This run uses the ASAP7 PDK with modified .lib files. The gates' delay, capacitance and power values were changed, so the results differ from those of the original ASAP7. The other PDK files (.lef, .gds, wire RC) are unchanged.

<file path="src/rtl/vec_mem_pkg.sv">
// Shared parameters, state encoding and vector type for the vector memory burst controller.
package vec_mem_pkg;

  localparam int LANES     = 16;
  localparam int DATA_W    = 8;
  localparam int ADDR_W    = 19;
  localparam int BURST_CYC = LANES + 2;
  localparam int DATA_OFS  = 2;
  localparam int VEC_W     = LANES * DATA_W;
  localparam int CNT_W     = 5;
  localparam int LANE_W    = $clog2(LANES);

  typedef logic [VEC_W-1:0] vec_t;

  typedef enum logic [1:0] {
    IDLE  = 2'd0,
    BURST = 2'd1,
    DONE  = 2'd2
  } state_e;

endpackage

</file>
<file path="src/rtl/vec_mem_burst_ctrl_lane_buffer.sv">
// 16x8 lane storage. It holds either the store vector being serialised or
// the load vector being assembled; never both in the same request.
module vec_lane_buffer
  import vec_mem_pkg::*;
(
  input  logic              clk,
  input  logic              rst,
  input  logic              clr,
  input  logic              ld_en,
  input  vec_t              ld_vec,
  input  logic              wr_en,
  input  logic [LANE_W-1:0] wr_lane,
  input  logic [DATA_W-1:0] wr_data,
  input  logic [LANE_W-1:0] rd_lane,
  output logic [DATA_W-1:0] rd_data,
  output vec_t              vec
);

  vec_t vec_q, vec_d;

  // Next-value select: clear wins over a whole-vector load, which wins over a lane write.
  always_comb begin
    vec_d = vec_q;
    if (clr) begin
      vec_d = '0;
    end else if (ld_en) begin
      vec_d = ld_vec;
    end else if (wr_en) begin
      vec_d[wr_lane*DATA_W +: DATA_W] = wr_data;
    end
  end

  // Storage register.
  always_ff @(posedge clk) begin
    if (rst) vec_q <= '0;
    else     vec_q <= vec_d;
  end

  assign rd_data = vec_q[rd_lane*DATA_W +: DATA_W];
  assign vec     = vec_q;

endmodule

</file>
<file path="src/rtl/vec_mem_burst_ctrl.sv">
// Vector load/store burst controller: holds one memory enable for an 18-cycle
// window, serialises store vectors into byte beats and assembles load bytes
// into a 128-bit response.
module vec_mem_burst_ctrl
  import vec_mem_pkg::*;
(
  input  logic              clk,
  input  logic              rst,
  input  logic              req_valid,
  output logic              req_ready,
  input  logic              req_we,
  input  logic [ADDR_W-1:0] req_addr,
  input  vec_t              req_wdata,
  output logic              resp_valid,
  output vec_t              resp_rdata,
  output logic              busy,
  output logic              mem_read_enable,
  output logic              mem_write_enable,
  output logic [ADDR_W-1:0] mem_address,
  output logic [DATA_W-1:0] mem_wdata,
  input  logic [DATA_W-1:0] mem_rdata
);

  state_e            state_q, state_d;
  logic [CNT_W-1:0]  cnt_q, cnt_d;
  logic              we_q, we_d;
  logic [ADDR_W-1:0] addr_q, addr_d;
  vec_t              resp_rdata_q, resp_rdata_d;

  logic              buf_clr, buf_ld, buf_wr;
  logic [LANE_W-1:0] lane;
  logic [DATA_W-1:0] buf_rd;
  vec_t              buf_vec;
  vec_t              load_vec;
  logic              in_burst;

  assign in_burst = (state_q == BURST);
  // Lane 0 is presented during the two setup cycles so the store beat is never stale.
  assign lane     = (cnt_q < CNT_W'(DATA_OFS)) ? '0 : LANE_W'(cnt_q - CNT_W'(DATA_OFS));
  assign buf_wr   = in_burst && !we_q && (cnt_q >= CNT_W'(DATA_OFS));

  // The final lane arrives on the same edge that leaves BURST, so splice it in directly.
  always_comb begin
    load_vec = buf_vec;
    load_vec[VEC_W-1 -: DATA_W] = mem_rdata;
  end

  // Next-state, window counter and request latching.
  always_comb begin
    state_d      = state_q;
    cnt_d        = cnt_q;
    we_d         = we_q;
    addr_d       = addr_q;
    resp_rdata_d = resp_rdata_q;
    buf_clr      = 1'b0;
    buf_ld       = 1'b0;
    case (state_q)
      IDLE: begin
        if (req_valid) begin
          state_d = BURST;
          cnt_d   = '0;
          we_d    = req_we;
          addr_d  = req_addr;
          buf_ld  = req_we;
          buf_clr = !req_we;
        end
      end
      BURST: begin
        cnt_d = cnt_q + 1'b1;
        if (cnt_q == CNT_W'(BURST_CYC - 1)) begin
          state_d = DONE;
          cnt_d   = '0;
          if (!we_q) resp_rdata_d = load_vec;
        end
      end
      DONE:    state_d = IDLE;
      default: state_d = IDLE;
    endcase
  end

  // State and datapath registers.
  always_ff @(posedge clk) begin
    if (rst) begin
      state_q      <= IDLE;
      cnt_q        <= '0;
      we_q         <= 1'b0;
      addr_q       <= '0;
      resp_rdata_q <= '0;
    end else begin
      state_q      <= state_d;
      cnt_q        <= cnt_d;
      we_q         <= we_d;
      addr_q       <= addr_d;
      resp_rdata_q <= resp_rdata_d;
    end
  end

  vec_lane_buffer u_buf (
    .clk     (clk),
    .rst     (rst),
    .clr     (buf_clr),
    .ld_en   (buf_ld),
    .ld_vec  (req_wdata),
    .wr_en   (buf_wr),
    .wr_lane (lane),
    .wr_data (mem_rdata),
    .rd_lane (lane),
    .rd_data (buf_rd),
    .vec     (buf_vec)
  );

  assign req_ready        = (state_q == IDLE);
  assign busy             = (state_q != IDLE);
  assign resp_valid       = (state_q == DONE);
  assign resp_rdata       = resp_rdata_q;
  assign mem_read_enable  = in_burst && !we_q;
  assign mem_write_enable = in_burst && we_q;
  assign mem_address      = addr_q;
  assign mem_wdata        = (in_burst && we_q) ? buf_rd : '0;

endmodule

</file>
<file path="config.mk">
export PLATFORM = asap7
export DESIGN_NAME = vec_mem_burst_ctrl
export DESIGN_NICKNAME = d
export VERILOG_FILES = /design/src/rtl/vec_mem_pkg.sv /design/src/rtl/vec_mem_burst_ctrl_lane_buffer.sv /design/src/rtl/vec_mem_burst_ctrl.sv
export SDC_FILE = /design/constraint.sdc
export NUM_CORES = 1
export LEC_CHECK = 0
export BC_NLDM_LIB_FILES = /design/modified/asap7sc7p5t_AO_RVT_FF_nldm_211120.lib /design/modified/asap7sc7p5t_INVBUF_RVT_FF_nldm_220122.lib /design/modified/asap7sc7p5t_OA_RVT_FF_nldm_211120.lib /design/modified/asap7sc7p5t_SIMPLE_RVT_FF_nldm_211120.lib /design/modified/asap7sc7p5t_SEQ_RVT_FF_nldm_220123.lib
export BUFFER_PORTS_ARGS = -buffer_cell BUFx2_ASAP7_75t_R
export CELL_PAD_IN_SITES_DETAIL_PLACEMENT = 1
export CELL_PAD_IN_SITES_GLOBAL_PLACEMENT = 1
export CORE_ASPECT_RATIO = 0.75
export CORE_MARGIN = 1
export CORE_UTILIZATION = 48
export CORNER = BC
export CTS_BUF_LIST = BUFx8_ASAP7_75t_R
export DETAILED_ROUTE_END_ITERATION = 6
export PLACE_DENSITY_LB_ADDON = 0.1
export SYNTH_ARGS = -nofsm -noshare
export SYNTH_HDL_FRONTEND = slang
export SYNTH_SLANG_ARGS = --single-unit
</file>
<file path="constraint.sdc">
# times in ps, capacitances in fF
create_clock -name clk -period 460 [get_ports clk]
set_input_delay 69 -clock clk [delete_from_list [all_inputs] [get_ports clk]]
set_output_delay 69 -clock clk [all_outputs]
set_load 2 [all_outputs]
</file>
<file path="asap7_excerpts/config.mk">
# From asap7/config.mk (excerpt)
# The design's config.mk overrides what is set with ?=.
export DONT_USE_CELLS          = *x1p*_ASAP7* *xp*_ASAP7*
export DONT_USE_CELLS          += SDF* ICG*
export PLACE_DENSITY ?= 0.60
export MIN_ROUTING_LAYER       ?= M2
export MIN_CLK_ROUTING_LAYER   ?= M4
export MAX_ROUTING_LAYER       ?= M7
</file>
<file path="asap7_excerpts/tech.lef">
# From asap7/lef/asap7_tech_1x_201209.lef (excerpt)
LAYER M1
  TYPE ROUTING ;
  DIRECTION VERTICAL ;
  PITCH 0.036 ;
  WIDTH 0.018 ;
END M1
LAYER M2
  TYPE ROUTING ;
  DIRECTION HORIZONTAL ;
  WIDTH 0.018 ;
  PITCH 0.045 0.036 ;
END M2
LAYER M3
  TYPE ROUTING ;
  DIRECTION VERTICAL ;
  PITCH 0.036 ;
  WIDTH 0.018 ;
END M3
LAYER M4
  TYPE ROUTING ;
  DIRECTION HORIZONTAL ;
  PITCH 0.048 ;
  WIDTH 0.024 ;
END M4
LAYER M5
  TYPE ROUTING ;
  DIRECTION VERTICAL ;
  PITCH 0.048 ;
  WIDTH 0.024 ;
END M5
LAYER M6
  TYPE ROUTING ;
  DIRECTION HORIZONTAL ;
  PITCH 0.064 ;
  WIDTH 0.032 ;
END M6
LAYER M7
  TYPE ROUTING ;
  DIRECTION VERTICAL ;
  PITCH 0.064 ;
  WIDTH 0.032 ;
  TYPE ROUTING ;
  DIRECTION VERTICAL ;
END M7
# From asap7/lef/asap7sc7p5t_28_R_1x_220121a.lef (excerpt)
SITE asap7sc7p5t
  CLASS CORE ;
  SIZE 0.054 BY 0.270 ;
END asap7sc7p5t
</file>
<file path="asap7_excerpts/setRC.tcl">
# From asap7/setRC.tcl (excerpt)
# Resistance in kohm and capacitance in fF, per um of wire. Final timing uses extracted values instead.
set_layer_rc -layer M2 -resistance 4.62311E-02 -capacitance 1.84542E-01
set_layer_rc -layer M3 -resistance 3.63251E-02 -capacitance 1.53955E-01
set_layer_rc -layer M4 -resistance 2.03083E-02 -capacitance 1.89434E-01
set_layer_rc -layer M5 -resistance 1.93005E-02 -capacitance 1.71593E-01
set_layer_rc -layer M6 -resistance 1.18619E-02 -capacitance 1.76146E-01
set_layer_rc -layer M7 -resistance 1.25311E-02 -capacitance 1.47030E-01
set_wire_rc -signal -resistance 3.23151E-02 -capacitance 1.73323E-01
set_wire_rc -clock -resistance 5.13971E-02 -capacitance 1.44549E-01
</file>
<file path="asap7_excerpts/modified/cells.lib">
/* modified .lib (not the original values) */
/* Excerpt of the modified library that the flow read. Cells: for some kinds of gate, the type with
   the most instances after synthesis of run 1. Some cells of the worst setup path after synthesis
   of run 1 are included. Delay tables are given for some arcs of that path, cut to the rows and
   columns near its slews and loads. Where several tables fit an arc's edges, the slowest sets its
   delay; tables that set no delay on this path are left out. The other tables are samples, cut to
   their first index points. Units and nominal conditions, the same in each file, are given once.
   Everything else is left out. */
/* /design/modified/asap7sc7p5t_AO_RVT_FF_nldm_211120.lib (modified) */
library (asap7sc7p5t_AO_RVT_FF_nldm_211120) {
  delay_model : table_lookup;
  capacitive_load_unit (1,ff);
  leakage_power_unit : "1pW";
  time_unit : "1ps";
  voltage_unit : "1V";
  nom_voltage : 0.77;
  lu_table_template (delay_template_7x7_x1) {
    variable_1 : input_net_transition;
    variable_2 : total_output_net_capacitance;
  }
  power_lut_template (power_template_7x7_x1) {
    variable_1 : input_transition_time;
    variable_2 : total_output_net_capacitance;
  }
  cell (AO21x1_ASAP7_75t_R) {
    area : 0.08748;
    leakage_power () {
      value : 112.361;
    }
    pin (Y) {
      direction : output;
      function : "(A1 * A2) + (B)";
      max_capacitance : 46.08;
      timing () {
        related_pin : "A2";
        timing_sense : positive_unate;
        timing_type : combinational;
        cell_rise (delay_template_7x7_x1) {
          index_1 ("20, 40, 80");
          index_2 ("0.72, 1.44");
          values ( \
            "15.1461, 17.3528", \
            "17.7106, 19.9046", \
            "21.1772, 23.4118" \
          );
        }
      }
      internal_power () {
        related_pin : "B";
        when : "(!A1 * !A2)";
        rise_power (power_template_7x7_x1) {
          index_1 ("5, 10");
          index_2 ("0.72, 1.44");
          values ( \
            "0.110861, 0.116076", \
            "0.105538, 0.10983" \
          );
        }
      }
    }
    pin (A1) {
      direction : input;
      capacitance : 0.601408;
      rise_capacitance : 0.601408;
      fall_capacitance : 0.593249;
    }
    pin (A2) {
      direction : input;
      capacitance : 0.615148;
      rise_capacitance : 0.615148;
      fall_capacitance : 0.614981;
    }
    pin (B) {
      direction : input;
      capacitance : 0.615429;
      rise_capacitance : 0.608013;
      fall_capacitance : 0.615429;
    }
  }
}
/* /design/modified/asap7sc7p5t_INVBUF_RVT_FF_nldm_220122.lib (modified) */
library (asap7sc7p5t_INVBUF_RVT_FF_nldm_211120) {
  lu_table_template (delay_template_7x7_x1) {
    variable_1 : input_net_transition;
    variable_2 : total_output_net_capacitance;
  }
  cell (BUFx2_ASAP7_75t_R) {
    area : 0.0729;
    leakage_power () {
      value : 153.082;
    }
    pin (Y) {
      direction : output;
      function : "A";
      max_capacitance : 92.16;
      timing () {
        related_pin : "A";
        timing_sense : positive_unate;
        timing_type : combinational;
        cell_rise (delay_template_7x7_x1) {
          index_1 ("10, 20, 40");
          index_2 ("1.44, 2.88, 5.76");
          values ( \
            "18.4, 21.3528, 26.6054", \
            "21.8979, 24.8323, 30.0716", \
            "26.6467, 29.6755, 34.9321" \
          );
        }
      }
    }
    pin (A) {
      direction : input;
      capacitance : 0.611665;
      rise_capacitance : 0.611665;
      fall_capacitance : 0.611308;
    }
  }
  cell (INVx1_ASAP7_75t_R) {
    area : 0.04374;
    leakage_power () {
      value : 51.5336;
    }
    pin (Y) {
      direction : output;
      function : "!A";
      max_capacitance : 46.08;
      timing () {
        related_pin : "A";
        timing_sense : negative_unate;
        timing_type : combinational;
        cell_rise (delay_template_7x7_x1) {
          index_1 ("5, 10");
          index_2 ("0.72, 1.44, 2.88");
          values ( \
            "9.06059, 12.5058, 19.2519", \
            "11.639, 15.4394, 22.1552" \
          );
        }
      }
    }
    pin (A) {
      direction : input;
      capacitance : 0.74525;
      rise_capacitance : 0.745209;
      fall_capacitance : 0.74525;
    }
  }
}
/* /design/modified/asap7sc7p5t_OA_RVT_FF_nldm_211120.lib (modified) */
library (asap7sc7p5t_OA_RVT_FF_nldm_211120) {
  lu_table_template (delay_template_7x7_x1) {
    variable_1 : input_net_transition;
    variable_2 : total_output_net_capacitance;
  }
  power_lut_template (power_template_7x7_x1) {
    variable_1 : input_transition_time;
    variable_2 : total_output_net_capacitance;
  }
  cell (OA211x2_ASAP7_75t_R) {
    area : 0.11664;
    leakage_power () {
      value : 199.963;
    }
    pin (Y) {
      direction : output;
      function : "(A1 * B * C) + (A2 * B * C)";
      max_capacitance : 92.16;
      internal_power () {
        related_pin : "C";
        when : "(!A1 * A2 * B)";
        rise_power (power_template_7x7_x1) {
          index_1 ("5, 10");
          index_2 ("1.44, 2.88, 5.76");
          values ( \
            "0.261221, 0.26805, 0.27856", \
            "0.258798, 0.265396, 0.275997" \
          );
        }
      }
    }
    pin (A1) {
      direction : input;
      capacitance : 0.573636;
      rise_capacitance : 0.568837;
      fall_capacitance : 0.573636;
    }
    pin (A2) {
      direction : input;
      capacitance : 0.604644;
      rise_capacitance : 0.604271;
      fall_capacitance : 0.604644;
    }
    pin (B) {
      direction : input;
      capacitance : 0.463238;
      rise_capacitance : 0.463238;
      fall_capacitance : 0.456108;
    }
    pin (C) {
      direction : input;
      capacitance : 0.474097;
      rise_capacitance : 0.474097;
      fall_capacitance : 0.465491;
    }
  }
  cell (OA222x2_ASAP7_75t_R) {
    area : 0.17496;
    pin (Y) {
      direction : output;
      function : "(A1 * B1 * C1) + (A1 * B1 * C2) + (A1 * B2 * C1) + (A1 * B2 * C2) + (A2 * B1 * C1) + (A2 * B1 * C2) + (A2 * B2 * C1) + (A2 * B2 * C2)";
      max_capacitance : 92.16;
      timing () {
        related_pin : "C1";
        timing_sense : positive_unate;
        timing_type : combinational;
        when : "(!A1 * A2 * !B1 * B2 * !C2)";
        cell_rise (delay_template_7x7_x1) {
          index_1 ("5, 10");
          index_2 ("1.44, 2.88");
          values ( \
            "25.1728, 28.1972", \
            "25.9244, 28.9683" \
          );
        }
      }
    }
    pin (A1) {
      direction : input;
      capacitance : 0.692019;
      rise_capacitance : 0.691812;
      fall_capacitance : 0.692019;
    }
    pin (A2) {
      direction : input;
      capacitance : 0.645923;
      rise_capacitance : 0.637572;
      fall_capacitance : 0.645923;
    }
    pin (B1) {
      direction : input;
      capacitance : 0.644616;
      rise_capacitance : 0.644616;
      fall_capacitance : 0.637341;
    }
    pin (B2) {
      direction : input;
      capacitance : 0.596335;
      rise_capacitance : 0.594901;
      fall_capacitance : 0.596335;
    }
    pin (C1) {
      direction : input;
      capacitance : 0.648336;
      rise_capacitance : 0.648336;
      fall_capacitance : 0.640733;
    }
    pin (C2) {
      direction : input;
      capacitance : 0.612944;
      rise_capacitance : 0.611862;
      fall_capacitance : 0.612944;
    }
  }
  cell (OAI22x1_ASAP7_75t_R) {
    area : 0.1458;
    pin (Y) {
      direction : output;
      function : "(!A1 * !A2) + (!B1 * !B2)";
      max_capacitance : 46.08;
      timing () {
        related_pin : "A1";
        timing_sense : negative_unate;
        timing_type : combinational;
        when : "(!A2 * B1 * !B2)";
        cell_fall (delay_template_7x7_x1) {
          index_1 ("10, 20");
          index_2 ("1.44, 2.88");
          values ( \
            "10.1873, 13.071", \
            "12.8363, 16.0888" \
          );
        }
      }
    }
    pin (A1) {
      direction : input;
      capacitance : 1.2695;
      rise_capacitance : 1.25217;
      fall_capacitance : 1.2695;
    }
    pin (A2) {
      direction : input;
      capacitance : 1.4153;
      rise_capacitance : 1.4153;
      fall_capacitance : 1.41428;
    }
    pin (B1) {
      direction : input;
      capacitance : 1.17065;
      rise_capacitance : 1.16919;
      fall_capacitance : 1.17065;
    }
    pin (B2) {
      direction : input;
      capacitance : 1.32422;
      rise_capacitance : 1.32422;
      fall_capacitance : 1.30678;
    }
  }
}
/* /design/modified/asap7sc7p5t_SIMPLE_RVT_FF_nldm_211120.lib (modified) */
library (asap7sc7p5t_SIMPLE_RVT_FF_nldm_250407) {
  lu_table_template (delay_template_7x7) {
    variable_1 : input_net_transition;
    variable_2 : total_output_net_capacitance;
  }
  cell (AND2x2_ASAP7_75t_R) {
    area : 0.08748;
    pin (Y) {
      direction : output;
      function : "(A * B)";
      max_capacitance : 92.16;
      timing () {
        related_pin : "B";
        timing_sense : positive_unate;
        timing_type : combinational;
        cell_rise (delay_template_7x7) {
          index_1 ("40, 80");
          index_2 ("2.88, 5.76");
          values ( \
            "25.9872, 30.6099", \
            "30.8526, 35.5101" \
          );
        }
      }
    }
    pin (A) {
      direction : input;
      capacitance : 0.684288;
      rise_capacitance : 0.684288;
      fall_capacitance : 0.670626;
    }
    pin (B) {
      direction : input;
      capacitance : 0.698183;
      rise_capacitance : 0.697128;
      fall_capacitance : 0.698183;
    }
  }
  cell (AND3x1_ASAP7_75t_R) {
    area : 0.08748;
    cell_leakage_power : 90.2752;
    leakage_power () {
      value : 90.2752;
    }
    pin (Y) {
      direction : output;
      function : "(A * B * C)";
      max_capacitance : 46.08;
    }
    pin (A) {
      direction : input;
      capacitance : 0.79052;
      rise_capacitance : 0.789431;
      fall_capacitance : 0.79052;
    }
    pin (B) {
      direction : input;
      capacitance : 0.741061;
      rise_capacitance : 0.741061;
      fall_capacitance : 0.727544;
    }
    pin (C) {
      direction : input;
      capacitance : 0.780955;
      rise_capacitance : 0.780955;
      fall_capacitance : 0.766508;
    }
  }
  cell (NAND2x1_ASAP7_75t_R) {
    area : 0.08748;
    cell_leakage_power : 124.139;
    leakage_power () {
      value : 124.139;
    }
    pin (Y) {
      direction : output;
      function : "(!A) + (!B)";
      max_capacitance : 46.08;
    }
    pin (A) {
      direction : input;
      capacitance : 1.26241;
      rise_capacitance : 1.26241;
      fall_capacitance : 1.22301;
    }
    pin (B) {
      direction : input;
      capacitance : 1.26424;
      rise_capacitance : 1.26236;
      fall_capacitance : 1.26424;
    }
  }
  cell (NAND3x1_ASAP7_75t_R) {
    area : 0.16038;
    pin (Y) {
      direction : output;
      function : "(!A) + (!B) + (!C)";
      max_capacitance : 46.08;
      timing () {
        related_pin : "C";
        timing_sense : negative_unate;
        timing_type : combinational;
        cell_rise (delay_template_7x7) {
          index_1 ("20, 40");
          index_2 ("2.88, 5.76");
          values ( \
            "22.6478, 30.6808", \
            "29.578, 37.9128" \
          );
        }
      }
    }
    pin (A) {
      direction : input;
      capacitance : 1.6622;
      rise_capacitance : 1.65704;
      fall_capacitance : 1.6622;
    }
    pin (B) {
      direction : input;
      capacitance : 1.61689;
      rise_capacitance : 1.61689;
      fall_capacitance : 1.56438;
    }
    pin (C) {
      direction : input;
      capacitance : 1.56009;
      rise_capacitance : 1.56009;
      fall_capacitance : 1.50194;
    }
  }
  cell (NOR2x1_ASAP7_75t_R) {
    area : 0.08748;
    cell_leakage_power : 90.8283;
    leakage_power () {
      value : 90.8283;
    }
    pin (Y) {
      direction : output;
      function : "(!A * !B)";
      max_capacitance : 46.08;
      timing () {
        related_pin : "A";
        timing_sense : negative_unate;
        timing_type : combinational;
        cell_rise (delay_template_7x7) {
          index_1 ("5, 10, 20");
          index_2 ("0.72, 1.44, 2.88");
          values ( \
            "9.54156, 12.1981, 17.3939", \
            "11.2554, 13.9967, 19.2186", \
            "13.4634, 16.7318, 22.5341" \
          );
        }
      }
    }
    pin (A) {
      direction : input;
      capacitance : 1.40538;
      rise_capacitance : 1.35805;
      fall_capacitance : 1.40538;
    }
    pin (B) {
      direction : input;
      capacitance : 1.42441;
      rise_capacitance : 1.42441;
      fall_capacitance : 1.42188;
    }
  }
  cell (OR3x1_ASAP7_75t_R) {
    area : 0.08748;
    cell_leakage_power : 184.929;
    leakage_power () {
      value : 184.929;
    }
    pin (Y) {
      direction : output;
      function : "(A) + (B) + (C)";
      max_capacitance : 46.08;
      timing () {
        related_pin : "A";
        timing_sense : positive_unate;
        timing_type : combinational;
        cell_rise (delay_template_7x7) {
          index_1 ("5, 10");
          index_2 ("0.72, 1.44");
          values ( \
            "13.1809, 15.9273", \
            "15.0377, 17.7875" \
          );
        }
      }
    }
    pin (A) {
      direction : input;
      capacitance : 0.810582;
      rise_capacitance : 0.810582;
      fall_capacitance : 0.809059;
    }
    pin (B) {
      direction : input;
      capacitance : 0.760352;
      rise_capacitance : 0.74581;
      fall_capacitance : 0.760352;
    }
    pin (C) {
      direction : input;
      capacitance : 0.801372;
      rise_capacitance : 0.785122;
      fall_capacitance : 0.801372;
    }
  }
  cell (XNOR2x1_ASAP7_75t_R) {
    area : 0.17496;
    cell_leakage_power : 238.895;
    leakage_power () {
      value : 238.895;
    }
    pin (Y) {
      direction : output;
      function : "(A * B) + (!A * !B)";
      max_capacitance : 46.08;
      timing () {
        related_pin : "A";
        timing_sense : non_unate;
        timing_type : combinational;
        cell_rise (delay_template_7x7) {
          index_1 ("5, 10");
          index_2 ("0.72, 1.44, 2.88");
          values ( \
            "10.527, 13.3399, 18.7451", \
            "12.7538, 15.5136, 20.9145" \
          );
        }
      }
    }
    pin (A) {
      direction : input;
      capacitance : 1.86615;
      rise_capacitance : 1.8166;
      fall_capacitance : 1.86615;
    }
    pin (B) {
      direction : input;
      capacitance : 1.88616;
      rise_capacitance : 1.87029;
      fall_capacitance : 1.88616;
    }
  }
}
/* /design/modified/asap7sc7p5t_SEQ_RVT_FF_nldm_220123.lib (modified) */
library (asap7sc7p5t_SEQ_RVT_FF_nldm_220123) {
  lu_table_template (delay_template_7x7) {
    variable_1 : input_net_transition;
    variable_2 : total_output_net_capacitance;
  }
  power_lut_template (passive_power_template_7x1) {
    variable_1 : input_transition_time;
  }
  cell (DFFHQNx1_ASAP7_75t_R) {
    area : 0.2916;
    leakage_power () {
      value : 179.331;
    }
    pin (QN) {
      direction : output;
      function : "IQN";
      max_capacitance : 46.08;
      timing () {
        related_pin : "CLK";
        timing_sense : non_unate;
        timing_type : rising_edge;
        cell_fall (delay_template_7x7) {
          index_1 ("5, 10");
          index_2 ("0.72, 1.44");
          values ( \
            "36.7319, 40.7995", \
            "38.4704, 42.5415" \
          );
        }
      }
    }
    pin (CLK) {
      direction : input;
      capacitance : 0.626412;
      rise_capacitance : 0.620939;
      fall_capacitance : 0.626412;
      internal_power () {
        when : "(!D * !QN)";
        fall_power (passive_power_template_7x1) {
          index_1 ("5, 10, 20");
          values ( \
            "0.773734, 0.767489, 0.76193" \
          );
        }
      }
    }
    pin (D) {
      direction : input;
      capacitance : 0.74562;
      rise_capacitance : 0.74562;
      fall_capacitance : 0.743107;
    }
    ff (IQN,IQNN) {
      clocked_on : "CLK";
      next_state : "!D";
    }
  }
}
</file>
The following results are with the modified .lib, not the original.
==> Yosys cells after proc, flatten, opt, wreduce, memory -nomap -nowiden <==
Cells that the tools add are included.
{ "op_classes": {"add_sub_neg": 3, "muxes": 15, "shift": 3, "n_eq_ne": 5, "order_cmp": 2, "multipliers": 0, "n_bitwise": 1, "div_mod_pow": 0, "n_reduce_logical": 14} }
{ "ops": {"columns": ["operator", "count"], "rows": [
  ["128-bit two-way mux", 2],
  ["128-bit bitwise mux", 1],
  ["8-bit by 34-bit variable shift with 128-bit output (first input constant)", 1],
  ["128-bit by 8-bit variable part select with 8-bit output", 1],
  ["8-bit by 34-bit variable part select with 128-bit output", 1],
  ["7-bit negation with 34-bit output", 1],
  ["5-bit two-way mux", 2],
  ["5-bit one-hot mux with 2 select lines", 1],
  ["8-bit two-way mux", 1],
  ["2-bit AND reduction", 3],
  ["2-bit nonzero test", 3],
  ["5-bit by 1-bit adder with 5-bit output (second input constant)", 1],
  ["5-bit == test (second input constant)", 1],
  ["5-bit by 2-bit greater-or-equal comparator with 1-bit output (second input constant)", 1],
  ["5-bit by 2-bit < comparator with 1-bit output (second input constant)", 1],
  ["1-bit two-way mux", 4],
  ["2-bit two-way mux", 2],
  ["4-bit two-way mux", 1],
  ["2-bit one-hot mux with 2 select lines", 1],
  ["4-bit by 2-bit subtractor with 4-bit output (second input constant)", 1],
  ["1-bit logical AND", 3],
  ["3-bit AND reduction", 1],
  ["2-bit by 1-bit == test with 1-bit output (second input constant)", 1],
  ["2-bit == test (second input constant)", 1],
  ["other kinds (6)", 7]
]} }
{ "totals": {"out_inout_bits": 160, "latch_bits": 0, "in_bits": 159, "ram_bits": 0, "mem_bits_ro": 0, "register_bits": 283, "mem_count": 0, "wordCells": 49} }

==> Logic depth before layout (Yosys ltp) <==
Gate-level depths: netlist of run 1.
{ "logic_depth": {"ltp_word": 7, "mapped_depth": 8, "mapped_depth_nobuf": 6} }

==> Hierarchy <==
A second synthesis of run 1 with hierarchy kept.
{ "unflattened": {"cells_unflattened": 1700, "hier_area_um2": 211.600} }
{ "modules_own_cells": {"columns": ["module", "cells_each", "n_inst", "seq_area_each_um2", "area_per_inst_um2"], "rows": [
  ["vec_lane_buffer", 978, 1, 37.325, 117.442],
  ["vec_mem_burst_ctrl", 722, 1, 45.198, 94.158]
]} }

==> Worst setup path before layout of run 1 <==
Ideal clock, no wire load.
{ "synth_timing": {"path_kind": "register to output", "start": "register cnt_q[3]", "end": "output mem_wdata[3]", "t_required_ps": 391.0, "stages_incl_launch_ff": 9, "t_arrival_ps": 232.7, "path_slack_ps": 158.3, "path_buffers": 3, "cell_sequence": "DFFHQNx1 > BUFx4f > BUFx3 > NAND3x1 > AND2x2 > BUFx2 > AO21x1 > OA222x2 > OAI22x1"} }
{ "synth_via": {"elab_chain_len": 4, "word_cells_on_any_way": 5} }
{ "synth_rtl": {"columns": ["item", "line_no", "text"], "rows": [
  ["from (decl)", "vec_mem_burst_ctrl.sv:25", "logic [CNT_W-1:0] cnt_q, cnt_d;"],
  ["from (signal assigned)", "vec_mem_burst_ctrl.sv:91", "cnt_q <= cnt_d;"],
  ["4-bit by 2-bit subtractor with 4-bit output / 5-bit by 2-bit < comparator with 1-bit output (equally long branches)", "vec_mem_burst_ctrl.sv:39", "assign lane = (cnt_q < CNT_W'(DATA_OFS)) ? '0 : LANE_W'(cnt_q - CNT_W'(DATA_OFS));"],
  ["4-bit two-way mux (*)", "vec_mem_burst_ctrl.sv:39", null],
  ["128-bit by 8-bit variable part select with 8-bit output (*)", "vec_mem_burst_ctrl_lane_buffer.sv:39", "assign rd_data = vec_q[rd_lane*DATA_W +: DATA_W];"],
  ["8-bit two-way mux (*)", "vec_mem_burst_ctrl.sv:119", "assign mem_wdata = (in_burst && we_q) ? buf_rd : '0;"],
  ["to (decl)", "vec_mem_burst_ctrl.sv:20", "output logic [DATA_W-1:0] mem_wdata,"]
]} }
Mark *: on every way between the ends. The rest lies on a longest branch, timed or not.

==> Worst setup path in the final report of run 1 <==
{ "layout_timing": {"start": "register cnt_q[2]", "end": "output mem_wdata[0]"} }
Same word-level chain as after synthesis.

==> Use of the excerpt's cells after synthesis of run 1 <==
{ "synth_cell_usage": {"columns": ["lib_cell", "count", "total_area_um2"], "rows": [
  ["DFFHQNx1", 283, 82.523],
  ["INVx1", 279, 12.203],
  ["OA211x2", 203, 23.678],
  ["AO21x1", 157, 13.734],
  ["BUFx2", 117, 8.529],
  ["NAND2x1", 84, 7.348],
  ["AND3x1", 59, 5.161],
  ["NOR2x1", 31, 2.712],
  ["OR3x1", 31, 2.712],
  ["AND2x2", 14, 1.225],
  ["OAI22x1", 7, 1.021],
  ["NAND3x1", 2, 0.321],
  ["OA222x2", 1, 0.175],
  ["XNOR2x1", 1, 0.175],
  ["other types (31)", 405, 50.243],
  ["total", 1674, 211.760]
]} }

==> Slew, load and delay along the worst setup path after synthesis of run 1 <==
Ideal clock, no wire load.
{ "synth_path_start": {"path_kind": "register to output", "launch_clk_at_ps": 0.0} }
{ "synth_arcs": {"columns": ["lib_cell", "pins", "edge_in_out", "input_slew_ps", "fanout", "output_load_fF", "cell_delay_ps", "t_out_ps"], "rows": [
  ["DFFHQNx1", "CLK->QN", "rise->fall", 0.0, 1, 1.15, 37.4, 37.4],
  ["BUFx4f", "A->Y", "fall->fall", 17.8, 7, 7.49, 25.8, 63.3],
  ["BUFx3", "A->Y", "fall->fall", 16.4, 10, 8.73, 28.9, 92.2],
  ["NAND3x1", "C->Y", "fall->rise", 22.6, 9, 5.61, 31.2, 123.3],
  ["AND2x2", "B->Y", "rise->rise", 46.0, 8, 4.19, 28.8, 152.2],
  ["BUFx2", "A->Y", "rise->rise", 18.1, 10, 5.21, 28.4, 180.6],
  ["AO21x1", "A2->Y", "rise->rise", 23.8, 1, 0.65, 15.4, 196.0],
  ["OA222x2", "C1->Y", "rise->rise", 7.4, 1, 1.25, 25.1, 221.1],
  ["OAI22x1", "A1->Y", "rise->fall", 10.8, 1, 2.00, 11.5, 232.7]
]} }
{ "synth_capture": {"t_arrival_ps": 232.7, "t_required_ps": 391.0, "path_slack_ps": 158.3} }

The following results are with the modified .lib, not the original.
==> results of run 1 <==
-- state kept, by name, summed over array words and instances (netlist names) --
name,flops
mem_address,19
we_q,1
resp_rdata,128
cnt_q,5
state_q,2
u_buf.vec,128
-- timing repair --
action | in CTS | in global routing
gates resized for setup | 0 | 2
setup endpoints to repair | 0 | 7
setup buffers | 0 | 0
hold buffers | 0 | 0
-- metal layers --
layer	routed length, um	global-route usage (%)	up-vias
M1	-	-	6395
M6	0	0	0
M2	2599	34.87	9986
M3	3226	29.85	1487
M7	0	0	-
M4	746	4.309	375
M5	365	4.595	2
-- path summary, 6_finish.rpt --
check,from,end,depth (start not counted)
worst max-delay path,cnt_q[2]$_SDFFE_PP0P_,mem_wdata[0],7
worst min-delay path,req_addr[5],mem_address[5]$_SDFFE_PP0P_,2
worst min register to register,u_buf.vec[95]$_SDFFE_PP0P_,u_buf.vec[95]$_SDFFE_PP0P_,1
worst max register to register,cnt_q[0]$_SDFFE_PP0P_,resp_rdata[66]$_SDFFE_PP0P_,6
-- area by class of cell --
| class | instances | area (sq um) |
|---|---|---|
| clock inverters | 21 | 1.064 |
| clock buffers | 37 | 6.474 |
| fillers | 3104 | 200.9 |
| flip-flops and latches | 283 | 82.55 |
| inverters | 284 | 12.60 |
| repair buffers | 343 | 26.36 |
| well taps | 134 | 3.907 |
| multi-input cells | 951 | 103.8 |
-- Yosys cell counts, types with 2 or more instances --
cell	n
INVx4	2
NOR2x1	31
AND4x1	6
NAND3x1	2
OA211x2	203
OAI22x1	7
AO21x1	157
BUFx4f	5
AO33x2	2
AND2x4	5
AO32x1	50
BUFx6f	15
OR2x2	30
DFFHQNx1	283
OA33x2	5
OR3x1	31
AND2x2	14
AO221x1	46
OR4x1	16
BUFx3	19
OR3x2	2
INVx1	279
OA22x2	23
NAND2x1	84
AOI221x1	32
OA21x2	71
AOI21x1	18
BUFx2	117
OR5x1	11
OAI21x1	34
INVx2	2
AND3x1	59
-- layout by cell type, fill, tap and decap left out, types with 2 or more instances in the layout --
cell / count
BUFx2: 318
AND2x2: 14
OAI22x1: 7
OR5x1: 11
AND4x1: 6
NAND2x2: 2
AND2x4: 5
AND3x1: 59
OR3x2: 2
OR2x2: 30
OR4x1: 16
OA21x2: 71
OA33x2: 5
NOR2x1: 30
DFFHQNx1: 281
DFFHQNx2: 2
INVx2: 12
NAND3x1: 2
OAI21x1: 34
AO21x1: 157
AO33x2: 2
AO221x1: 46
NAND2x1: 83
AOI21x1: 18
INVx4: 2
INVx3: 2
OA22x2: 23
OR3x1: 31
INVx1: 289
BUFx3: 16
AO32x1: 50
OA211x2: 203
AOI221x1: 32
BUFx8: 37
BUFx6f: 7
-- logic make-up (layout without fill, tap and decap cells) --
group	after synthesis	after routing	share of synthesized area (%)
flip-flops	283	283	38.97
AO/OA/AOI/OAI	651	651	35.74
XOR/XNOR	2	2	0.1584
AND/OR/NAND/NOR	298	298	13.07
buffers and inverters	440	685	12.06
-- power by group through the flow --
stage	clock, mW	combinational (mW)	sequential (mW)
2_1_floorplan	0	0.193	1.08
3_3_place_gp	0	0.246	1.09
3_5_place_dp	0	0.248	1.09
4_1_cts	0.755	0.248	1.06
5_1_grt	0.786	0.259	1.06
6_report	0.755	0.250	1.06
-- metrics by stage --
stage | cell area, sq um | hold WS [ps] | setup WS (ps) | power (mW) | cells
final | 236.8 | 6.146 | 11.48 | 2.063 | 2053
after global routing | 236.8 | 1.782 | 5.449 | 2.103 | 2053
after CTS | 236.4 | 1.809 | 0.8843 | 2.061 | 2052
after detailed placement | 228.8 | 49.97 | 91.59 | 1.339 | 1994
after global placement | 228.8 | 50.07 | 96.54 | 1.337 | 1994
after floorplan | 211.8 | 44.26 | 158.3 | 1.272 | 1674
==> summary.txt, run 1 <==
Synthesis
  – Sequential area share after synthesis: 38.97%
  – Top cell type's share of synthesized area: 38.97%
  – Ys flop type: DFFHQNx1
  – Largest cells by area after synthesis: DFFHQNx1 39%, OA211x2 11%, AO21x1 6.5%
  – Post-Syn Area: 211.8 sq um
  – Synth warn: 1
  – Cells after Synth: 1,674
  – Synth Net Count: 1,833
  – Yosys top cell by area: DFFHQNx1
  – Avg Cell Area, Syn: 0.1265 sq um
  – Yosys reg bits: 283
  – Async SR Flop Fraction: 0%
  – Unique masters post-synth: 45

CTS
  – Clock Pin Slew Worst Setup and Hold Paths: 16 ps
  – CTS tree: built
  – CTS Buf Count: 35
  – CTS root buf: BUFx8
  – Clk sinks: 283
  – CTS max path bufs: 3
  – H-Tree Depth: 2
  – Worst-skew pair later-pin latency: 83 ps

Routing
  – # DRC: 0
  – Remaining antenna violation count: 0
  – DRT Wirelength: 6938 um
  – DR WL/cell: 3.379 um
  – Vias per cell: 8.887
  – DRT iter0 DRCs: 603
  – 1st-pass router iterations: 7
  – Vias post-DR: 18.25k

STA
  – Fin. Hold Viols: 0
  – Max frequency: 2.230 GHz
  – Max Slew Vio Count: 0
  – Slew HR: 15.77%
  – RSZ-0062 raised after global routing: no
  – Period minus WS final: 448.5 ps
  – Final Setup Violations: 0
  – Clock Skews: 4.609 ps
  – Worst Tran Pin Value: 269.5 ps
  – Tcrit/Tclk final: 97.50%
  – Final setup TNS: 0 ps

Finish
  – ANT cells: 0
  – Final net count: 2,057
  – Layout cell share with drive strength beyond 1: 39.71%
  – Final Util: 54.10%
  – Area Growth Syn to Fin: 11.81%

Power and ir drop
  – Sequential power share: 51.3%
  – Power density over the cells: 8715 nW/um^2
  – P_leak: 247.6 nW
  – Worst vdd ir: 2.308 mV
  – Switching power: 0.5691 mW
  – P_int: 1.494 mW
  – Switching Fraction: 27.58%
  – Clk pwr share: 36.6%
  – Logic gate share of total power: 12.1%

Placed design
  – Detail Placement HPWL: 5014 um
  – Placer Congestion: 0.6504
  – Port bufs: 318

GRT
  – Remaining Overflow, GRT: 0
  – Global-route wire length before repair: 9923 um
  – Vias in the first global route: 16.50k
  – Largest net degree at the start of global routing: 149
  – GR Util All Layers: 15.09%

Setup path
  – Max FO, Critical Path: 16
  – Slowest stage cell on the critical path: DFFHQNx1
  – Crit path kind: reg -> out
  – CP arrival: 380 ps
  – CP Cell Sequence: BUFx3 > AND4x2 > OR2x2 > AO221x1 > AO32x1 > OAI22x1 > BUFx2
  – Slowest stage delay, CP: 64 ps
  – CP endpoint kind: output port
  – Worst setup SP type: flop
  – Reg2Reg Setup Slack: 50 ps
  – Crit-path leading delay family: simple AND/OR/NAND/NOR gates
  – CP required: 391 ps
  – CP Buf/Inv Count: 2

Floorplanning
  – Die Area: 530.0 sq um
  – Die Span X: 26.25 um
  – Initial Util: 48.39%
  – DIE HEIGHT: 20.19 um
  – Site row count: 67
  – Ports: 319
  – Core Region: 437.6 sq um

Flow run
  – Maxcap violations: 0

Hold path
  – Hold Path Class: in -> reg

Status
  – Status: finished, final reports clean
No activity file was read; power rests on OpenSTA's default activity.
==> inputs of run 2 (changes only) <==
==> constraint.sdc (replaced) <==
# times in ps, capacitances in fF
create_clock -name clk -period 460 [get_ports clk]
set_input_delay 0 -clock clk [delete_from_list [all_inputs] [get_ports clk]]
set_output_delay 0 -clock clk [all_outputs]
set_load 2 [all_outputs]
The following results are with the modified .lib, not the original.
==> summary.txt, run 2 (synthesis gave the netlist of run 1 again) <==
STA
  – Setup ws final: 19.38 ps (+7.901 ps)
  – Final setup TNS: 0 ps (unchanged)
  – Tcrit/Tclk final: 95.79% (-1.7 points)
  – Final Setup Violations: 0 (unchanged)
  – Max frequency: 2.270 GHz (+1.8%)
  – Max Slew Vio Count: 0 (unchanged)
  – Clock Skews: 5.436 ps (+0.8273 ps)
  – Fin. Hold Viols: 0 (unchanged)
  – Slew HR: 8.958% (-6.8 points)
  – RSZ-0062 raised after global routing: no
  – Worst Tran Pin Value: 291.3 ps (+21.79 ps)
  – Period minus WS final: 440.6 ps (-7.901 ps)

GRT
  – GR Util All Layers: 16.62% (+1.5 points)
  – M4 Use GR: 4.965% (+0.66 points)
  – Vias in the first global route: 18.84k (+14%)
  – GRT busiest layer: M2
  – M3 usage: 34.24% (+4.4 points)
  – GRT M2 Usage: 37.39% (+2.5 points)
  – Global-route wire length before repair: 11,040 um (+11%)
  – Largest net degree at the start of global routing: 149 (unchanged)
  – Remaining Overflow, GRT: 0 (unchanged)

Power and ir drop
  – Logic gate share of total power: 17.0% (+4.9 points)
  – Power density over the cells: 7816 nW/um^2 (-10%)
  – P_leak: 300.1 nW (+21%)
  – Sequential power share: 48.2% (-3.1 points)
  – P_int: 1.577 mW (+5.5%)
  – Post-layout power: 2.195 mW (+6.4%)
  – Worst vdd ir: 2.630 mV (+14%)
  – Clk pwr share: 34.8% (-1.8 points)
  – Switching power: 0.6177 mW (+8.5%)
  – Switching Fraction: 28.15% (+0.57 points)

CTS
  – CTS tree: built
  – CTS Buf Count: 36 (+2.9%)
  – Clock Pin Slew Worst Setup and Hold Paths: 17 ps (+2 ps)
  – Worst-skew pair later-pin latency: 83 ps (about the same)
  – Clk sinks: 283 (unchanged)
  – Post-CTS Setup Bufs: 0 (unchanged)
  – H-Tree Depth: 2 (unchanged)
  – Hold Buf Count CTS: 414 (+414)
  – Post_cts resized: 0 (unchanged)
  – CTS root buf: BUFx8
  – CTS max path bufs: 3 (unchanged)

Routing
  – DRT Wirelength: 8252 um (+19%)
  – Remaining antenna violation count: 0 (unchanged)
  – 1st-pass router iterations: 5 (-2)
  – DR WL/cell: 3.096 um (-8.4%)
  – DRT iter0 DRCs: 628 (+4.1%)
  – # DRC: 0 (unchanged)
  – Vias per cell: 8.122 (-8.6%)
  – Vias post-DR: 21.64k (+19%)

Setup path
  – CP endpoint kind: output port
  – Slowest stage delay, CP: 79 ps (+15 ps)
  – Reg2reg start: cnt_q[2]$_SDFFE_PP0P_
  – Crit-path leading delay family: buffers and inverters
  – Slowest stage cell on the critical path: DFFHQNx1
  – Worst Reg-to-Reg Cells: 6 (unchanged)
  – Crit path kind: reg -> out
  – CP arrival: 441 ps (+61 ps)
  – Reg2Reg Setup Slack: 30 ps (-21 ps)
  – CP Buf/Inv Count: 4 (+2)
  – Worst setup SP type: flop
  – Cell mode on critical path: INVx4
  – CP required: 460 ps (+69 ps)
  – Max FO, Critical Path: 59 (+43)
  – Crit Reg-Reg Endpoint: u_buf.vec[74]$_SDFFE_PP0P_
  – CP Cell Sequence: INVx4 > OR3x2 > INVx4 > BUFx3 > BUFx2

Finish
  – Commonest non-fill, non-tap cell in the layout: BUFx2
  – Area Growth Syn to Fin: 32.59%
  – Final net count: 2,671 (+30%)
  – Layout cell share with drive strength beyond 1: 54.05% (+14 points)
  – ANT cells: 0 (unchanged)
  – Final Util: 64.16% (+10 points)
  – Most frequent cells in the layout: 931 x BUFx2, 293 x INVx1, 282 x DFFHQNx1, 203 x OA211x2, 157 x AO21x1

Floorplanning
  – Core Region: 437.6 sq um (unchanged)
  – Die Span X: 26.25 um (unchanged)
  – Initial Util: 48.39% (unchanged)
  – Site row count: 67 (unchanged)
  – DIE HEIGHT: 20.19 um (unchanged)
  – Ports: 319 (unchanged)
  – Die Area: 530.0 sq um (unchanged)

Placed design
  – Placer Congestion: 0.6284 (-3.4%)
  – Place WS: 67.07 ps (-24.52 ps)
  – Detail Placement HPWL: 4986 um (-0.55%)
  – Port bufs: 318 (unchanged)

Hold path
  – Hold Path Class: in -> reg
  – WHS Path Cells: 7 (+5)
  – Hold_sp: req_wdata[29]
  – WHS Endpoint: u_buf.vec[29]$_SDFFE_PP0P_

Flow run
  – Maxcap violations: 0 (unchanged)

Status
  – Status: finished, final reports clean
run 2: power by group through the flow:
stage	Clock [mW]	Combinational, mW	Sequential, mW
floorplan	0	0.193	1.08
global placement	0	0.246	1.09
detailed placement	0	0.248	1.09
CTS	0.754	0.323	1.06
global route	0.789	0.383	1.06
finish	0.763	0.373	1.06
run 2: tightest hold or removal path, cell delays in order:
cell and delay, ps:
BUFx2 13, BUFx2 16, BUFx2 17, OAI21x1 8
BUFx2 17, AOI221x1 9, BUFx2 19
run 2: how the worst max path moves through the flow:
stage                                  from                          end  depth (start not counted)
finish              state_q[1]$_SDFFE_PP0P_              mem_read_enable                          5
global route        state_q[1]$_SDFFE_PP0P_              mem_read_enable                          5
CTS                   cnt_q[2]$_SDFFE_PP0P_                 mem_wdata[7]                          6
detailed placement    cnt_q[2]$_SDFFE_PP0P_   u_buf.vec[74]$_SDFFE_PP0P_                          5
global placement      cnt_q[2]$_SDFFE_PP0P_   u_buf.vec[78]$_SDFFE_PP0P_                          5
floorplan           state_q[1]$_SDFFE_PP0P_  resp_rdata[18]$_SDFFE_PP0P_                          8
run 2: per-layer routing:
layer	wire length, um	vias to the layer above
M1	-	7621
M5	402	10
M2	2650	11370
M4	1149	456
M6	13	4
M7	7	-
M3	4029	2183
run 2: cell type report:
| cell class | instances | area, sq um |
|---|---|---|
| clock inverters | 20 | 0.9769 |
| multi-input cells | 951 | 103.8 |
| flip-flops and latches | 283 | 82.54 |
| clock buffers | 37 | 6.474 |
| well taps | 134 | 3.907 |
| repair buffers | 956 | 70.52 |
| fillers | 3568 | 156.9 |
| inverters | 284 | 12.60 |
run 2: per-stage QoR:
step	hold slack (ps)	cell area (sq um)	instances
after floorplan	6.363	211.8	1674
after global placement	24.48	228.6	1995
after detailed placement	24.66	228.6	1995
after CTS	-54.05	266.3	2466
after global routing	0.9070	280.8	2665
final	1.890	280.8	2665
==> inputs of run 3 (changes only) <==
ABC_CLOCK_PERIOD_IN_PS = 530   (was not set)
clock period = 530 ps   (was 460 ps; I/O delays follow)
The following results are with the modified .lib, not the original.
==> summary.txt, run 3 (synthesis gave the netlist of run 1 again) <==
Status
  – Status: finished, final reports clean

Setup path
  – CP required: 530 ps (+70 ps)
  – Worst Reg-to-Reg Cells: 7 (+1)
  – CP arrival: 515 ps (+75 ps)
  – Worst setup SP type: flop
  – Max FO, Critical Path: 22 (-63%)
  – Crit path kind: reg -> out
  – CP Cell Sequence: INVx1 > OR4x1 > AO21x1 > AO221x1 > OAI21x1 > BUFx2
  – Slowest stage delay, CP: 128 ps (+50 ps)
  – CP endpoint kind: output port
  – Slowest stage cell on the critical path: INVx1

Floorplanning
  – Core Region: 437.6 sq um (unchanged)
  – Ports: 319 (unchanged)
  – Initial Util: 48.39% (unchanged)
  – DIE HEIGHT: 20.19 um (unchanged)
  – Die Area: 530.0 sq um (unchanged)
  – Die Span X: 26.25 um (unchanged)
  – Site row count: 67 (unchanged)

STA
  – Period minus WS final: 515.3 ps
  – Final Setup Violations: 0 (unchanged)
  – Worst Tran Pin Value: 310.7 ps (+19.38 ps)
  – Setup ws final: 14.66 ps (-4.721 ps)
  – Slew HR: 2.901% (-6.1 points)
  – RSZ-0062 raised after global routing: no
  – Clock Skews: 6.129 ps (+0.6933 ps)
  – Max Slew Vio Count: 0 (unchanged)
  – Final setup TNS: 0 ps (unchanged)
  – Fin. Hold Viols: 0 (unchanged)
  – Min Hold Slack: 3.033 ps (+1.143 ps)
  – Tcrit/Tclk final: 97.23%
  – Max frequency: 1.940 GHz

Finish
  – Layout cell share with drive strength beyond 1: 53.90% (-0.15 points)
  – Area of the multi-input gates: 103.8 sq um (unchanged)
  – Commonest non-fill, non-tap cell in the layout: BUFx2
  – Final Instance Count excl. Fillers: 2,657 (-0.30%)
  – Fillers: 3,515 (-1.5%)
  – Area Growth Syn to Fin: 32.61% (about the same)
  – Final net count: 2,662 (-0.34%)
  – Most frequent cells in the layout: 929 x BUFx2, 293 x INVx1, 282 x DFFHQNx1, 203 x OA211x2, 157 x AO21x1
  – Sequential standard cell area: 82.54 sq um (unchanged)
  – Final Util: 64.17% (about the same)
  – Final Cell Area: 280.8 sq um (about the same)
  – ANT cells: 0 (unchanged)

Routing
  – DRT iter0 DRCs: 671 (+6.8%)
  – Routed wl M3: 3939 um (-2.2%)
  – 1st-pass router iterations: 4 (-1)
  – Vias post-DR: 21.81k (+0.78%)
  – Vias per cell: 8.209 (+1.1%)
  – WL M2: 2722 um (+2.7%)
  – Top sig layer: M6
  – # DRC: 0 (unchanged)
  – DR WL/cell: 3.135 um (+1.2%)
  – DRT Wirelength: 8329 um (+0.93%)
  – Remaining antenna violation count: 0 (unchanged)
  – M4 WL: 1132 um (-1.5%)

GRT
  – GR Util All Layers: 16.56% (-0.053 points)
  – Largest net degree at the start of global routing: 149 (unchanged)
  – Global-route wire length before repair: 11,010 um (-0.24%)
  – Vias in the first global route: 18.83k (-0.069%)
  – Remaining Overflow, GRT: 0 (unchanged)

Hold path
  – WHS Path Cells: 6 (-1)
  – Hold Path Class: in -> reg

CTS
  – Post-CTS Setup Bufs: 0 (unchanged)
  – Clock Pin Slew Worst Setup and Hold Paths: 19 ps (+2 ps)
  – H-Tree Depth: 2 (unchanged)
  – Post_cts resized: 0 (unchanged)
  – Clk sinks: 283 (unchanged)
  – Worst-skew pair later-pin latency: 84 ps (about the same)
  – CTS Buf Count: 36 (unchanged)
  – CTS tree: built
  – CTS max path bufs: 3 (unchanged)
  – Hold Buf Count CTS: 410 (-0.97%)
  – CTS root buf: BUFx8

Placed design
  – Detail Placement HPWL: 4957 um (-0.58%)
  – Dpl cells: 1,987 (-0.40%)
  – Placed inst area: 228.2 sq um (-0.20%)
  – Place WS: 72.76 ps (+5.692 ps)
  – Placer Congestion: 0.6487 (+3.2%)
  – Port bufs: 318 (unchanged)

Power and ir drop
  – Post-layout power: 1.916 mW (-13%)
  – P_leak: 300.7 nW (+0.19%)
  – Power density over the cells: 6822 nW/um^2 (-13%)
  – Worst vdd ir: 2.332 mV (-11%)

Flow run
  – Maxcap violations: 0 (unchanged)
[run 3: cell count changes in the layout (fill, tap and decap cells not counted), sizes merged]
cell	before	now
BUF	993	984
CKINVDC	0	1
[run 3: routing by layer]
metal / vias to the layer above / GRT usage (%)
M1: 7605 / -
M2: 11540 / 37.98
M3: 2142 / 33.34
M4: 520 / 4.778
M5: 2 / 4.579
M6: 0 / 0
M7: - / 0
[run 3: power by group]
group	internal [mW]	leakage [nW]	switching (mW)
clock	0.318	10.8	0.352
combinational	0.166	235	0.160
sequential	0.887	55.3	0.0322
[run 3: path summary, 6_finish.rpt]
path / startpoint / endpoint / slack [ps]
max: cnt_q[2]$_SDFFE_PP0P_ / mem_wdata[7] / 15
min: req_addr[14] / mem_address[14]$_SDFFE_PP0P_ / 3
max reg2reg: state_q[1]$_SDFFE_PP0P_ / resp_rdata[33]$_SDFFE_PP0P_ / 19
min reg2reg: u_buf.vec[39]$_SDFFE_PP0P_ / u_buf.vec[39]$_SDFFE_PP0P_ / 68
[run 3: critical path, delay by kind of cell, from the launching register on]
kind	cells	cell delay (ps)
AND/OR/NAND/NOR	1	73
flip-flops	1	113
AO/OA/AOI/OAI	3	82
buffers and inverters	2	154
[run 3: layout make-up]
cell class,instances,share of cell area (%)
Clock buffer,37,2.305
Inverter,284,4.486
Multi-Input combinational cell,951,36.95
Tap cell,134,1.391
Sequential cell,283,29.39
Timing Repair Buffer,947,25.01
Clock inverter,21,0.4673
